## src/rtl/mem_arbiter_if.sv

```systemverilog
// mem_arbiter_if
// Bundles the arbiter's requester-facing and memory-facing signals.
// Ports (all signals are interface members):
//   fetch      : if_req, if_addr -> if_gnt, if_valid, if_rdata, stall_if
//   load/store : ls_req, ls_we, ls_addr, ls_wdata -> ls_gnt, ls_valid,
//                ls_rdata, stall_ls
//   memory     : mem_we, mem_addr, mem_wdata -> mem_rdata
// Modports:
//   slave  - the arbiter side (consumes requests, drives grants and the memory bus)
//   master - the environment side (requesters plus memory)
interface mem_arbiter_if #(
  parameter int ADDR_W = 32,
  parameter int DATA_W = 32
);
  logic              if_req;
  logic [ADDR_W-1:0] if_addr;
  logic              if_gnt;
  logic              if_valid;
  logic [DATA_W-1:0] if_rdata;
  logic              stall_if;

  logic              ls_req;
  logic              ls_we;
  logic [ADDR_W-1:0] ls_addr;
  logic [DATA_W-1:0] ls_wdata;
  logic              ls_gnt;
  logic              ls_valid;
  logic [DATA_W-1:0] ls_rdata;
  logic              stall_ls;

  logic              mem_we;
  logic [ADDR_W-1:0] mem_addr;
  logic [DATA_W-1:0] mem_wdata;
  logic [DATA_W-1:0] mem_rdata;

  modport slave (
    input  if_req, if_addr, ls_req, ls_we, ls_addr, ls_wdata, mem_rdata,
    output if_gnt, if_valid, if_rdata, stall_if,
    output ls_gnt, ls_valid, ls_rdata, stall_ls,
    output mem_we, mem_addr, mem_wdata
  );

  modport master (
    output if_req, if_addr, ls_req, ls_we, ls_addr, ls_wdata, mem_rdata,
    input  if_gnt, if_valid, if_rdata, stall_if,
    input  ls_gnt, ls_valid, ls_rdata, stall_ls,
    input  mem_we, mem_addr, mem_wdata
  );
endinterface

```

## src/rtl/mem_arbiter.sv

```systemverilog
// mem_arbiter
// Shares one single-port synchronous-read data memory between the
// instruction-fetch requester and the load/store requester. Load/store wins
// contention unless fetch has been denied STARVE_MAX consecutive cycles.
// Read data is returned one cycle after the grant with a one-cycle valid.
// Ports:
//   ref_clk  - clock, rising edge
//   rst_n    - asynchronous active-low reset
//   bus      - mem_arbiter_if.slave: requests, grants, stalls, read
//              responses and the memory address/data/write-enable bus
module mem_arbiter #(
  parameter int ADDR_W     = 32,
  parameter int DATA_W     = 32,
  parameter int STARVE_MAX = 4
) (
  input logic          ref_clk,
  input logic          rst_n,
  mem_arbiter_if.slave bus
);

  localparam int CntW = $clog2(STARVE_MAX + 1);
  localparam logic [CntW-1:0] StarveLim = CntW'(STARVE_MAX);

  logic [CntW-1:0]   starveCntQ, starveCntD;
  logic              rdIfQ, rdIfD;
  logic              rdLsQ, rdLsD;
  logic [DATA_W-1:0] ifRdataQ, ifRdataD;
  logic [DATA_W-1:0] lsRdataQ, lsRdataD;
  logic              ifGnt, lsGnt;

  // Grant selection; everything is held off while reset is asserted.
  always_comb begin
    ifGnt = 1'b0;
    lsGnt = 1'b0;
    if (rst_n) begin
      if (bus.if_req && (!bus.ls_req || starveCntQ == StarveLim)) begin
        ifGnt = 1'b1;
      end else if (bus.ls_req) begin
        lsGnt = 1'b1;
      end
    end
  end

  // Memory bus mux: idle cycles present an all-zero bus.
  always_comb begin
    bus.mem_we    = 1'b0;
    bus.mem_addr  = '0;
    bus.mem_wdata = '0;
    if (lsGnt) begin
      bus.mem_we    = bus.ls_we;
      bus.mem_addr  = bus.ls_addr;
      bus.mem_wdata = bus.ls_wdata;
    end else if (ifGnt) begin
      bus.mem_addr  = bus.if_addr;
    end
  end

  // Next-state: starvation counter, read-owner flags, captured read data.
  always_comb begin
    starveCntD = '0;
    if (bus.if_req && !ifGnt) begin
      starveCntD = (starveCntQ == StarveLim) ? starveCntQ : starveCntQ + CntW'(1);
    end
    rdIfD    = ifGnt;
    rdLsD    = lsGnt && !bus.ls_we;
    ifRdataD = rdIfQ ? bus.mem_rdata : ifRdataQ;
    lsRdataD = rdLsQ ? bus.mem_rdata : lsRdataQ;
  end

  always_ff @(posedge ref_clk or negedge rst_n) begin
    if (!rst_n) begin
      starveCntQ <= '0;
      rdIfQ      <= 1'b0;
      rdLsQ      <= 1'b0;
      ifRdataQ   <= '0;
      lsRdataQ   <= '0;
    end else begin
      starveCntQ <= starveCntD;
      rdIfQ      <= rdIfD;
      rdLsQ      <= rdLsD;
      ifRdataQ   <= ifRdataD;
      lsRdataQ   <= lsRdataD;
    end
  end

  assign bus.if_gnt   = ifGnt;
  assign bus.ls_gnt   = lsGnt;
  assign bus.stall_if = rst_n && bus.if_req && !ifGnt;
  assign bus.stall_ls = rst_n && bus.ls_req && !lsGnt;
  assign bus.if_valid = rdIfQ;
  assign bus.ls_valid = rdLsQ;
  // In the valid cycle the word comes straight from memory; the register
  // captures it at the end of that cycle and holds it afterwards.
  assign bus.if_rdata = ifRdataD;
  assign bus.ls_rdata = lsRdataD;

endmodule

```

## src/flat_wrapper.sv

```systemverilog
// flat-port wrapper written by rule: the top's interface ports become plain ports
module mem_arbiter_flat 
#(
  parameter int ADDR_W     = 32,
  parameter int DATA_W     = 32,
  parameter int STARVE_MAX = 4
)
  (ref_clk, rst_n, bus_if_req, bus_if_addr, bus_ls_req, bus_ls_we, bus_ls_addr, bus_ls_wdata, bus_mem_rdata, bus_if_gnt, bus_if_valid, bus_if_rdata, bus_stall_if, bus_ls_gnt, bus_ls_valid, bus_ls_rdata, bus_stall_ls, bus_mem_we, bus_mem_addr, bus_mem_wdata);
  mem_arbiter_if #(.ADDR_W(ADDR_W), .DATA_W(DATA_W)) bus_i ();
  input logic ref_clk;
  input logic rst_n;
  input wire logic [$bits(bus_i.if_req)-1:0] bus_if_req;
  input wire logic [$bits(bus_i.if_addr)-1:0] bus_if_addr;
  input wire logic [$bits(bus_i.ls_req)-1:0] bus_ls_req;
  input wire logic [$bits(bus_i.ls_we)-1:0] bus_ls_we;
  input wire logic [$bits(bus_i.ls_addr)-1:0] bus_ls_addr;
  input wire logic [$bits(bus_i.ls_wdata)-1:0] bus_ls_wdata;
  input wire logic [$bits(bus_i.mem_rdata)-1:0] bus_mem_rdata;
  output wire logic [$bits(bus_i.if_gnt)-1:0] bus_if_gnt;
  output wire logic [$bits(bus_i.if_valid)-1:0] bus_if_valid;
  output wire logic [$bits(bus_i.if_rdata)-1:0] bus_if_rdata;
  output wire logic [$bits(bus_i.stall_if)-1:0] bus_stall_if;
  output wire logic [$bits(bus_i.ls_gnt)-1:0] bus_ls_gnt;
  output wire logic [$bits(bus_i.ls_valid)-1:0] bus_ls_valid;
  output wire logic [$bits(bus_i.ls_rdata)-1:0] bus_ls_rdata;
  output wire logic [$bits(bus_i.stall_ls)-1:0] bus_stall_ls;
  output wire logic [$bits(bus_i.mem_we)-1:0] bus_mem_we;
  output wire logic [$bits(bus_i.mem_addr)-1:0] bus_mem_addr;
  output wire logic [$bits(bus_i.mem_wdata)-1:0] bus_mem_wdata;
  assign bus_i.if_req = bus_if_req;
  assign bus_i.if_addr = bus_if_addr;
  assign bus_i.ls_req = bus_ls_req;
  assign bus_i.ls_we = bus_ls_we;
  assign bus_i.ls_addr = bus_ls_addr;
  assign bus_i.ls_wdata = bus_ls_wdata;
  assign bus_i.mem_rdata = bus_mem_rdata;
  assign bus_if_gnt = bus_i.if_gnt;
  assign bus_if_valid = bus_i.if_valid;
  assign bus_if_rdata = bus_i.if_rdata;
  assign bus_stall_if = bus_i.stall_if;
  assign bus_ls_gnt = bus_i.ls_gnt;
  assign bus_ls_valid = bus_i.ls_valid;
  assign bus_ls_rdata = bus_i.ls_rdata;
  assign bus_stall_ls = bus_i.stall_ls;
  assign bus_mem_we = bus_i.mem_we;
  assign bus_mem_addr = bus_i.mem_addr;
  assign bus_mem_wdata = bus_i.mem_wdata;
  mem_arbiter #(.ADDR_W(ADDR_W), .DATA_W(DATA_W), .STARVE_MAX(STARVE_MAX)) u_core (.ref_clk(ref_clk), .rst_n(rst_n), .bus(bus_i));
endmodule
```

## config.mk

```make
export PLATFORM = ihp-sg13g2
export DESIGN_NAME = mem_arbiter_flat
export DESIGN_NICKNAME = d
export VERILOG_FILES = /design/src/rtl/mem_arbiter_if.sv /design/src/rtl/mem_arbiter.sv /design/src/flat_wrapper.sv
export SDC_FILE = /design/constraint.sdc
export NUM_CORES = 1
export LEC_CHECK = 0
export BUFFER_PORTS_ARGS = -buffer_cell sg13g2_buf_4
export CAP_MARGIN = 20
export CORE_MARGIN = 22
export CORE_UTILIZATION = 43
export DETAILED_ROUTE_END_ITERATION = 16
export PLACE_DENSITY = 0.82
export SLEW_MARGIN = 15
export SYNTH_ARGS = -nofsm -noshare
export SYNTH_HDL_FRONTEND = slang
export SYNTH_SLANG_ARGS = --single-unit
```

## constraint.sdc

```tcl
create_clock -name ref_clk -period 0.9 [get_ports ref_clk]
set_input_delay 0.09 -clock ref_clk [delete_from_list [all_inputs] [get_ports ref_clk]]
set_output_delay 0.09 -clock ref_clk [all_outputs]
set_load 0.02 [all_outputs]
```

==> results of run 1 <==
[worst min-delay path by stage]
stage | startpoint | to | slack, ps
floorplan | bus_ls_we | u_core.bus.ls_valid$_DFF_PN0_ | 140
global placement | bus_ls_we | u_core.bus.ls_valid$_DFF_PN0_ | 230
detailed placement | bus_ls_we | u_core.bus.ls_valid$_DFF_PN0_ | 230
CTS | bus_mem_rdata[12] | u_core.lsRdataQ[12]$_DFF_PN0_ | 1
global route | bus_mem_rdata[12] | u_core.lsRdataQ[12]$_DFF_PN0_ | 70
finish | bus_mem_rdata[12] | u_core.lsRdataQ[12]$_DFF_PN0_ | 90
[layout make-up]
type,count,area (µm²),share of cell area [%]
Timing Repair Buffer,408,6480,51.0
Inverter,36,201,1.58
Clock inverter,11,59.9,0.471
Sequential cell,69,3390,26.6
Multi-Input combinational cell,177,2200,17.3
Clock buffer,17,392,3.08
[state kept, by name, indices dropped and copies added (netlist names)]
| register | flops |
|---|---|
| u_core.ifRdataQ | 32 |
| u_core.starveCntQ | 3 |
| u_core.lsRdataQ | 32 |
| u_core.bus.ls_valid | 1 |
| u_core.bus.if_valid | 1 |
[routing by layer]
layer	track usage [%]	part of all wire (%)	vias up
Metal5	0.311	0.42	-
Metal1	-	-	1859
Metal3	21.0	43	231
Metal2	32.4	50	2191
Metal4	0.576	6.8	12
[worst max-delay path, stage by stage (launching register included)]
cell and delay, ps:
dfrbpq_2 190, nor2b_2 140, a21oi_2 90, or2_2 230
buf_8 120, o21ai_1 140, buf_4 150
[logic make-up after synthesis]
family	Yosys count
AO/OA/AOI/OAI	34
XOR/XNOR	2
buffers and inverters	55
flip-flops	69
multiplexers	64
AND/OR/NAND/NOR	77
[Yosys cell counts]
| cell type | instances |
|---|---|
| nor2b_1 | 2 |
| mux2_1 | 64 |
| xor2_1 | 1 |
| a21oi_1 | 1 |
| nor2b_2 | 1 |
| o21ai_1 | 32 |
| a21oi_2 | 1 |
| buf_1 | 5 |
| or2_1 | 1 |
| nor2_1 | 2 |
| inv_1 | 36 |
| buf_8 | 3 |
| dfrbpq_1 | 69 |
| nor3_1 | 2 |
| nor4_1 | 1 |
| xnor2_1 | 1 |
| buf_4 | 1 |
| buf_16 | 1 |
| and2_1 | 33 |
| buf_2 | 9 |
| nand2_1 | 35 |
[repair_timing]
action,4_1_cts,5_1_grt
hold buffers,33,0
setup buffers,16,43
setup endpoints to repair,139,140
pin swaps,20,4
gates resized for setup,72,42
hold endpoints to repair,61,0
[report_power, final]
group          internal (mW)  switching (mW)  total, mW
Clock                   1.38           0.986       2.36
Combinational           1.83            1.44       3.28
Sequential              4.84           0.160       5.00
Total                   8.04            2.59       10.6
[per-stage QoR]
step / worst slack (ps) / TNS, ps / std cells / instance area (µm²) / hold slack (ps)
3_5_place_dp: -258 / -8810 / 600 / 10200 / 227
3_3_place_gp: -117 / -4540 / 597 / 10200 / 226
6_report: -582 / -49720 / 718 / 12700 / 88.6
5_1_grt: -657 / -58920 / 718 / 12700 / 72.8
4_1_cts: -473 / -43870 / 677 / 12100 / 1.07
2_1_floorplan: -36.6 / -982 / 301 / 5970 / 143
==> flow_metrics.tcl, run 1 <==
set metrics [dict create \
    synth_xor_area_share_pct 0.487 \
    pwr_density_cell_nw_per_um2 837 \
    r2r_end "u_core.starveCntQ[2]$_DFFE_PN0P_" \
    drtIter0Drc 408 \
    dpl.hpwl_um 19200 \
    synth_seq_cells 69 \
    wire_per_inst_um 43.7 \
    period_share_pct 165 \
    final_nets 842 \
    synth-compound-area-share_pct 5.26 \
    synth.avg_cell_area_um2 19.8 \
    whs_path_depth 3 \
    tightest_slew_ps 255 \
    cp-end-kind "output port" \
    ff2ff_path_depth 6 \
    worstPathRequired_ps 810 \
    status "finished with violations" \
    postLayoutCoreUtil_pct 95.3 \
    reg2reg_slack_ps -190 \
    grt_setup_unrepaired "yes" \
    muxShareOfSynthArea_pct 19.5 \
    via_per_inst 5.98 \
    p_total_mw 10.6 \
    hold_class "input port to register" \
    cts_tree "built" \
    max-cap-violations 0 \
    dieHeight_um 162 \
    yosys.area.top_type "dfrbpq_1" \
    routed-wl-metal4_um 2150 \
    worstSetupPathType "register to output port" \
    power_leakage_nw 253 \
    most-common-layout-cells "buf_4 (238), dfrbpq_1 (66), buf_8 (65), buf_1 (65), mux2_1 (57)" \
    synth_comb_area_leader "multiplexers" \
    cts_made_buffers 17 \
    cp_max_fo 8 \
    fin_ws_ps -582 \
    endpoint "bus_mem_addr[20]" \
    drtAntennaViolNets 0 \
    maxSlewViolCount 0 \
    finalSetupViolCount 143 \
    cts.clk_slew.worst_paths_ps 40 \
    grt_usage_pct 13.2 \
    synth_cell_types 21 \
    portBuffers 267 \
    place.gp.congestion 0.709 \
    vias 4293 \
    clk_path_buf_depth 2 \
    violations "fanout limit, setup timing" \
    cp-startpoint "u_core.starveCntQ[2]$_DFFE_PN0P_" \
    core_um2 13300 \
    cts.htree.levels 4 \
    fin_crit_ps 1480 \
    wl_metal3_um 13500 \
    max_freq_mhz 675 \
    nWellTaps 0 \
    ys_seq_area_share_pct 56.7 \
    grt_pass1_wl_um 36200 \
    drc 0 \
    synth-simple-area-share_pct 10.7 \
    yosysTopAreaCellShare_pct 56.7 \
    yosysWarnings 1 \
    antenna_cells 0 \
    r2r_start "u_core.starveCntQ[0]$_DFFE_PN0P_" \
    gr-total-overflow 0 \
    start_util_pct 44.7 \
    placementRows 30 \
    hold_violations 0 \
    cp-start-kind "register" \
    dieWidth_um 162 \
    clock_tree.root_cell "buf_4" \
    skew_ps 8.70 \
    fanout_violations 1 \
    wl_metal2_um 15600 \
    fill_cells 209 \
    peakVddDrop_mv 16.0 \
    final_common_cell "buf_4" \
    syn_to_final_growth_pct 113 \
    maxSlewHeadroom_pct 89.8 \
    synthTopCellsByArea "dfrbpq_1 (57%), mux2_1 (19%), and2_1 (5.0%), o21ai_1 (4.9%), nand2_1 (4.3%)" \
    grt_max_degree 17 \
    grt_pass1_vias 4004 \
    pin_count 268 \
    arrival_ps 1390 \
    syn_inst 301 \
    antenna_found_initial 0 \
    dr.pass1.iters 4 \
    drt-total-wl_um 31400 \
    die-area_um2 26200 \
    numClockSinks 69 \
    syn_nets 434 \
    clock_latency_ps 330 \
    syn_area_um2 5970 \
    drive_gt1_share_pct 49.2 \
]
Power figures use the tool's default switching activity.
==> run 2, diff against run 1 <==
--- a/config.mk
+++ b/config.mk
@@ -10,7 +10,8 @@
 export CORE_MARGIN = 22
 export CORE_UTILIZATION = 43
 export DETAILED_ROUTE_END_ITERATION = 16
-export PLACE_DENSITY = 0.82
+export PLACE_DENSITY = 0.83
+export REMOVE_ABC_BUFFERS = 1
 export SLEW_MARGIN = 15
 export SYNTH_ARGS = -nofsm -noshare
 export SYNTH_HDL_FRONTEND = slang
==> flow_metrics.tcl, run 2 (synthesis gave the netlist of run 1 again) <==
set metrics [dict create \
    status "finished with violations" \
    violations "fanout limit, setup timing" \
    die-area_um2 26200 \
    maxSlewHeadroom_pct 90.0 \
    final_nets 824 \
    fin_cells 700 \
    arrival_ps 1350 \
    placementRows 30 \
    hold_class "input port to asynchronous set/reset pin" \
    drc 0 \
    final_common_cell "buf_4" \
    numClockSinks 69 \
    routed-wl-metal4_um 993 \
    crit_path_cell_trace "nor2b_2, a21oi_2, or2_1, buf_8, buf_16, o21ai_1, buf_4" \
    ff2ff_path_depth 7 \
    fin_area_um2 12500 \
    grt_pass1_vias 4084 \
    reg2reg_slack_ps -160 \
    cts.clk_slew.worst_paths_ps 30 \
    nWellTaps 0 \
    power_frac_seq_pct 48.1 \
    wl_metal3_um 14400 \
    drtAntennaViolNets 0 \
    fill_cells 236 \
    cp.depth 7 \
    intPower_mw 7.92 \
    postLayoutCoreUtil_pct 93.9 \
    power_leakage_nw 257 \
    r2r_end "u_core.starveCntQ[1]$_DFFE_PN0P_" \
    drtIter0Drc 341 \
    path_buf_inv 3 \
    syn_to_final_growth_pct 110 \
    grt_setup_unrepaired "yes" \
    cp-startpoint "u_core.starveCntQ[2]$_DFFE_PN0P_" \
    pwr_density_cell_nw_per_um2 824 \
    finalSetupViolCount 140 \
    cts.htree.levels 4 \
    worstPathRequired_ps 810 \
    skew_ps 5.85 \
    dieWidth_um 162 \
    clk_path_buf_depth 2 \
    r2r_start "u_core.starveCntQ[2]$_DFFE_PN0P_" \
    dr.pass1.iters 5 \
    dieHeight_um 162 \
    grt_max_degree 17 \
    wl_metal2_um 13400 \
    peakVddDrop_mv 25.8 \
    hold_ws_ps 80.1 \
    critPathSlowestCell "dfrbpq_1" \
    antenna_cells 0 \
    tightest_slew_ps 251 \
    seq_area_um2 3380 \
    max_freq_mhz 692 \
    grt_usage_pct 13.5 \
    wire_per_inst_um 41.3 \
    endpoint "bus_mem_addr[10]" \
    swShare_pct 23.3 \
    vias 3944 \
    gr-total-overflow 0 \
    cts_made_buffers 17 \
    via_per_inst 5.63 \
    place.gp.congestion 0.752 \
    fanout_violations 1 \
    multi_input_area_um2 2200 \
    period_share_pct 161 \
    cts_tree "built" \
    cp-start-kind "register" \
    pin_count 268 \
    hold_violations 0 \
    dpl_cell_area_um2 10300 \
    clock_tree.root_cell "buf_4" \
    antenna_found_initial 0 \
    reg.largest.list "u_core.ifRdataQ (32), u_core.lsRdataQ (32), u_core.starveCntQ (3)" \
    p_total_mw 10.3 \
    start_util_pct 44.7 \
    critical-path-top-delay-family "buffers and inverters" \
    max-cap-violations 0 \
    dp_cells 609 \
    core_um2 13300 \
    drive_gt1_share_pct 50.3 \
    dpl.hpwl_um 19300 \
    worstSetupPathType "register to output port" \
    portBuffers 267 \
    fin_ws_ps -545 \
    p_comb_share_pct 29.7 \
    p_sw_mw 2.40 \
    cpPeakStageDelay_ps 180 \
    cp-end-kind "output port" \
    cp_max_fo 6 \
    drt-total-wl_um 28900 \
    maxSlewViolCount 0 \
    fin_crit_ps 1440 \
    grt_pass1_wl_um 36400 \
    clockPowerShare_pct 22.1 \
    top_layer "Metal5" \
    most-common-layout-cells "buf_4 (242), dfrbpq_1 (68), buf_8 (67)" \
    clock_latency_ps 340 \
]
[run 2: changes by cell type in the layout (fill, tap and decap cells not counted), moves of 4 or more]
cell,before,now
and2_1,30,25
buf_1,65,44
buf_4,238,242
mux2_2,7,3
mux2_1,57,61
and2_2,3,8
[run 2: worst min path at each step]
| stage | start | to | slack [ps] | cells past startpoint |
|---|---|---|---|---|
| final | rst_n | u_core.lsRdataQ[29]$_DFF_PN0_ | 80 | 2 |
| after global routing | rst_n | u_core.lsRdataQ[29]$_DFF_PN0_ | 80 | 2 |
| after CTS | rst_n | u_core.lsRdataQ[29]$_DFF_PN0_ | 70 | 2 |
| after detailed placement | bus_ls_we | u_core.bus.ls_valid$_DFF_PN0_ | 220 | 2 |
| after global placement | bus_ls_we | u_core.bus.ls_valid$_DFF_PN0_ | 220 | 2 |
| after floorplan | bus_ls_we | u_core.bus.ls_valid$_DFF_PN0_ | 140 | 1 |
[run 2: stage by stage]
step / worst slack, ps / TNS, ps
2_1_floorplan: -415 / -54780
3_3_place_gp: -92.9 / -2250
4_1_cts: -483 / -41790
6_report: -545 / -45660
5_1_grt: -619 / -54230
3_5_place_dp: -139 / -3280
[run 2: routing by layer]
metal	up-vias	GRT usage (%)
Metal1	1818	-
Metal2	1938	30.1
Metal3	174	24.1
Metal4	14	0.209
Metal5	-	0
[run 2: layout make-up]
| type | instances | share of cell area, % |
|---|---|---|
| clock buffer | 17 | 3.13 |
| clock inverter | 11 | 0.478 |
| inverter | 36 | 1.56 |
| multi-input combinational | 177 | 17.5 |
| sequential | 69 | 27.0 |
| timing repair buffer | 390 | 50.3 |
[run 2: what timing repair did]
| action | 4_1_cts | 5_1_grt |
|---|---|---|
| hold buffers | 34 | 0 |
| pin swaps | 30 | 11 |
| gates resized for setup | 76 | 37 |
| hold endpoints to repair | 61 | 0 |
| setup buffers | 15 | 15 |
| endpoints found under the setup margin | 139 | 140 |
[run 2: power by group through the flow]
stage | clock network [mW] | registers [mW] | logic (mW)
floorplan | 0 | 4.96 | 0.962
global placement | 0 | 4.95 | 2.47
detailed placement | 0 | 4.98 | 2.51
CTS | 2.22 | 4.94 | 2.82
global route | 2.42 | 4.99 | 3.20
finish | 2.28 | 4.97 | 3.07
[run 2: worst reg2reg max path: stages, from the launching register on]
cell and delay [ps]:
dfrbpq_1 180, nor2b_2 100, a21oi_2 60, or2_1 130, buf_1 170, inv_1 110
buf_8 100, nor3_1 100
==> run 3, diff against run 2 <==
--- a/config.mk
+++ b/config.mk
@@ -5,12 +5,13 @@
 export SDC_FILE = /design/constraint.sdc
 export NUM_CORES = 1
 export LEC_CHECK = 0
+export ABC_AREA = 1
 export BUFFER_PORTS_ARGS = -buffer_cell sg13g2_buf_4
 export CAP_MARGIN = 20
 export CORE_MARGIN = 22
 export CORE_UTILIZATION = 43
 export DETAILED_ROUTE_END_ITERATION = 16
-export PLACE_DENSITY = 0.83
+export PLACE_DENSITY = 0.82
 export REMOVE_ABC_BUFFERS = 1
 export SLEW_MARGIN = 15
 export SYNTH_ARGS = -nofsm -noshare
==> flow_metrics.tcl, run 3 <==
set metrics [dict create \
    power_frac_seq_pct 46.1 \
    maxSlewHeadroom_pct 89.8 \
    cp_max_fo 8 \
    numClockSinks 69 \
    cp-end-kind "output port" \
    cts.htree.levels 4 \
    synth_most_common_cell "dfrbpq_1" \
    final_common_cell "buf_4" \
    intPower_mw 8.16 \
    grt_max_degree 17 \
    clockPowerShare_pct 21.9 \
    fin_ws_ps -572 \
    clk_path_buf_depth 2 \
    reg2reg_slack_ps -90 \
    fill_cells 167 \
    synth_ff_type "dfrbpq_1" \
    hold_class "input port to register" \
    syn_inst 315 \
    place.gp.congestion 0.670 \
    ff2ff_path_depth 8 \
    nWellTaps 0 \
    routed-wl-metal4_um 2810 \
    cp-start-kind "register" \
    drive_gt1_share_pct 53.8 \
    synth_seq_cells 69 \
    syn_to_final_growth_pct 120 \
    tightest_slew_ps 256 \
    core_um2 13900 \
    antenna_found_initial 0 \
    swShare_pct 24.9 \
    synth.avg_cell_area_um2 19.4 \
    p_sw_mw 2.71 \
    grt_usage_pct 12.6 \
    arrival_ps 1380 \
    yosys.area.top_type "dfrbpq_1" \
    power_leakage_nw 271 \
    cts_tree "built" \
    skew_ps 4.45 \
    yosysTopAreaCellShare_pct 55.2 \
    via_per_inst 6.53 \
    cp-startpoint "u_core.starveCntQ[1]$_DFFE_PN0P_" \
    wl_metal3_um 14400 \
    worstPathRequired_ps 810 \
    worstSetupPathType "register to output port" \
    dr.pass1.iters 4 \
    drtIter0Drc 425 \
    violations "fanout limit, setup timing" \
    dp_cells 625 \
    ys_seq_area_share_pct 55.2 \
    drtAntennaViolNets 0 \
    drt-total-wl_um 33200 \
    hold-path-endpoint "u_core.ifRdataQ[19]$_DFF_PN0_" \
    status "finished with violations" \
    synth_cell_types 14 \
    fin_tns_setup_ps -45000 \
    path_common_cell "nand2_2" \
    period_share_pct 164 \
    cts.clk_slew.worst_paths_ps 40 \
    die-area_um2 26700 \
    fin_crit_ps 1470 \
    antenna_cells 0 \
    clock_tree.root_cell "buf_4" \
    syn_area_um2 6120 \
    postLayoutCoreUtil_pct 96.6 \
    pwr_density_cell_nw_per_um2 807 \
    dieWidth_um 163 \
    synthTopCellsByArea "dfrbpq_1 (55%), mux2_1 (19%), nand4_1 (5.7%), nor2b_1 (5.0%), nand3_1 (4.9%)" \
    most-common-layout-cells "buf_4 (207), buf_8 (101), buf_1 (77)" \
    r2r_end "u_core.bus.if_valid$_DFF_PN0_" \
    pin_count 268 \
    grt_pass1_wl_um 35200 \
    finalSetupViolCount 140 \
    whs_path_depth 3 \
    dpl_cell_area_um2 10600 \
    synth.cells.most_frequent "dfrbpq_1 (69), mux2_1 (64), nand2_1 (38)" \
    final_nets 860 \
    peakVddDrop_mv 17.0 \
    crit_path_cell_trace "nor2_2, nand2_2, nand2_2, nand2_2, buf_8, buf_16, nand3_1, nand2_1, buf_4" \
    gr-total-overflow 0 \
    fin_cells 736 \
    max_freq_mhz 679 \
    yosysWarnings 1 \
    r2r_start "u_core.starveCntQ[1]$_DFFE_PN0P_" \
    fanout_violations 1 \
    portBuffers 267 \
    dieHeight_um 163 \
    wire_per_inst_um 45.1 \
    vias 4806 \
    critPathSlowestCell "dfrbpq_2" \
    dpl.hpwl_um 18700 \
    pre_cts_ws_ps -105 \
    placementRows 31 \
    cts_made_buffers 17 \
    maxSlewViolCount 0 \
    hold_violations 0 \
    fin_area_um2 13500 \
    grt_setup_unrepaired "yes" \
    wl_metal2_um 15800 \
    p_comb_share_pct 32.0 \
    clock_latency_ps 340 \
    cpPeakStageDelay_ps 200 \
    hp-start "bus_mem_rdata[19]" \
    drc 0 \
    grt_pass1_vias 4188 \
    start_util_pct 43.9 \
    max-cap-violations 0 \
    reg.largest.list "u_core.ifRdataQ (32), u_core.lsRdataQ (32), u_core.starveCntQ (3)" \
]
## run 3: changes by cell type in the layout (fill, tap and decap cells not counted), moves of 8 or more
cell,change
buf_4,-35
nor2b_2,+31
buf_1,+33
inv_1,-31
nand3_1,+33
nand4_1,+32
o21ai_1,-32
nand2_2,+10
and2_1,-24
and2_2,-8
buf_8,+34
## run 3: cells by family (layout without fill, tap and decap cells)
| kind of cell | after synthesis | in the layout | synth area share [%] |
|---|---|---|---|
| AO/OA/AOI/OAI | 2 | 2 | 0.297 |
| multiplexers | 64 | 64 | 19.0 |
| XOR/XNOR | 1 | 1 | 0.237 |
| flip-flops | 69 | 69 | 55.2 |
| buffers and inverters | 35 | 456 | 4.06 |
| AND/OR/NAND/NOR | 144 | 144 | 21.2 |
## run 3: area by class of cell
type / instances / area (µm²) / area share [%]
sequential: 69 / 3390 / 25.1
multi-input combinational: 211 / 2680 / 19.9
clock buffer: 17 / 392 / 2.91
inverter: 7 / 52.6 / 0.391
timing repair buffer: 421 / 6900 / 51.2
clock inverter: 11 / 59.9 / 0.444
## run 3: metal layers
| layer | share of wire [%] | track usage [%] | vias up |
|---|---|---|---|
| Metal1 | - | - | 1996 |
| Metal5 | 0.59 | 0 | - |
| Metal2 | 48 | 28.3 | 2398 |
| Metal4 | 8.5 | 0.225 | 24 |
| Metal3 | 43 | 22.3 | 388 |
## run 3: worst max path at each step
stage | end
floorplan | bus_mem_wdata[0]
global placement | bus_mem_addr[29]
detailed placement | bus_mem_addr[29]
global route | bus_mem_addr[23]
finish | bus_mem_addr[23]
CTS | bus_mem_wdata[6]
## run 3: worst max-delay path: cells and delay by family, from the launching register on
| family | cells | cell delay (ps) |
|---|---|---|
| buf+inv | 3 | 310 |
| flops | 1 | 200 |
| simple gates | 6 | 540 |
## run 3: repair_timing
| action | in CTS | in global routing |
|---|---|---|
| gates resized for setup | 94 | 101 |
| pin swaps | 8 | 10 |
| endpoints found under the hold margin | 51 | 0 |
| hold buffers | 29 | 0 |
| setup endpoints to repair | 136 | 139 |
| setup buffers | 26 | 31 |
## run 3: power groups by stage
| stage | logic (mW) | clock network, mW | registers, mW |
|---|---|---|---|
| 5_1_grt | 3.61 | 2.50 | 5.03 |
| 2_1_floorplan | 0.974 | 0 | 4.97 |
| 4_1_cts | 2.91 | 2.24 | 4.96 |
| 6_report | 3.48 | 2.38 | 5.01 |
| 3_5_place_dp | 2.54 | 0 | 4.99 |
| 3_3_place_gp | 2.50 | 0 | 4.97 |
## run 3: through the flow
step,hold slack (ps),total power [mW]
4_1_cts,45.4,10.1
3_3_place_gp,225,7.47
2_1_floorplan,146,5.94
3_5_place_dp,231,7.53
6_report,72.1,10.9
5_1_grt,42.2,11.1
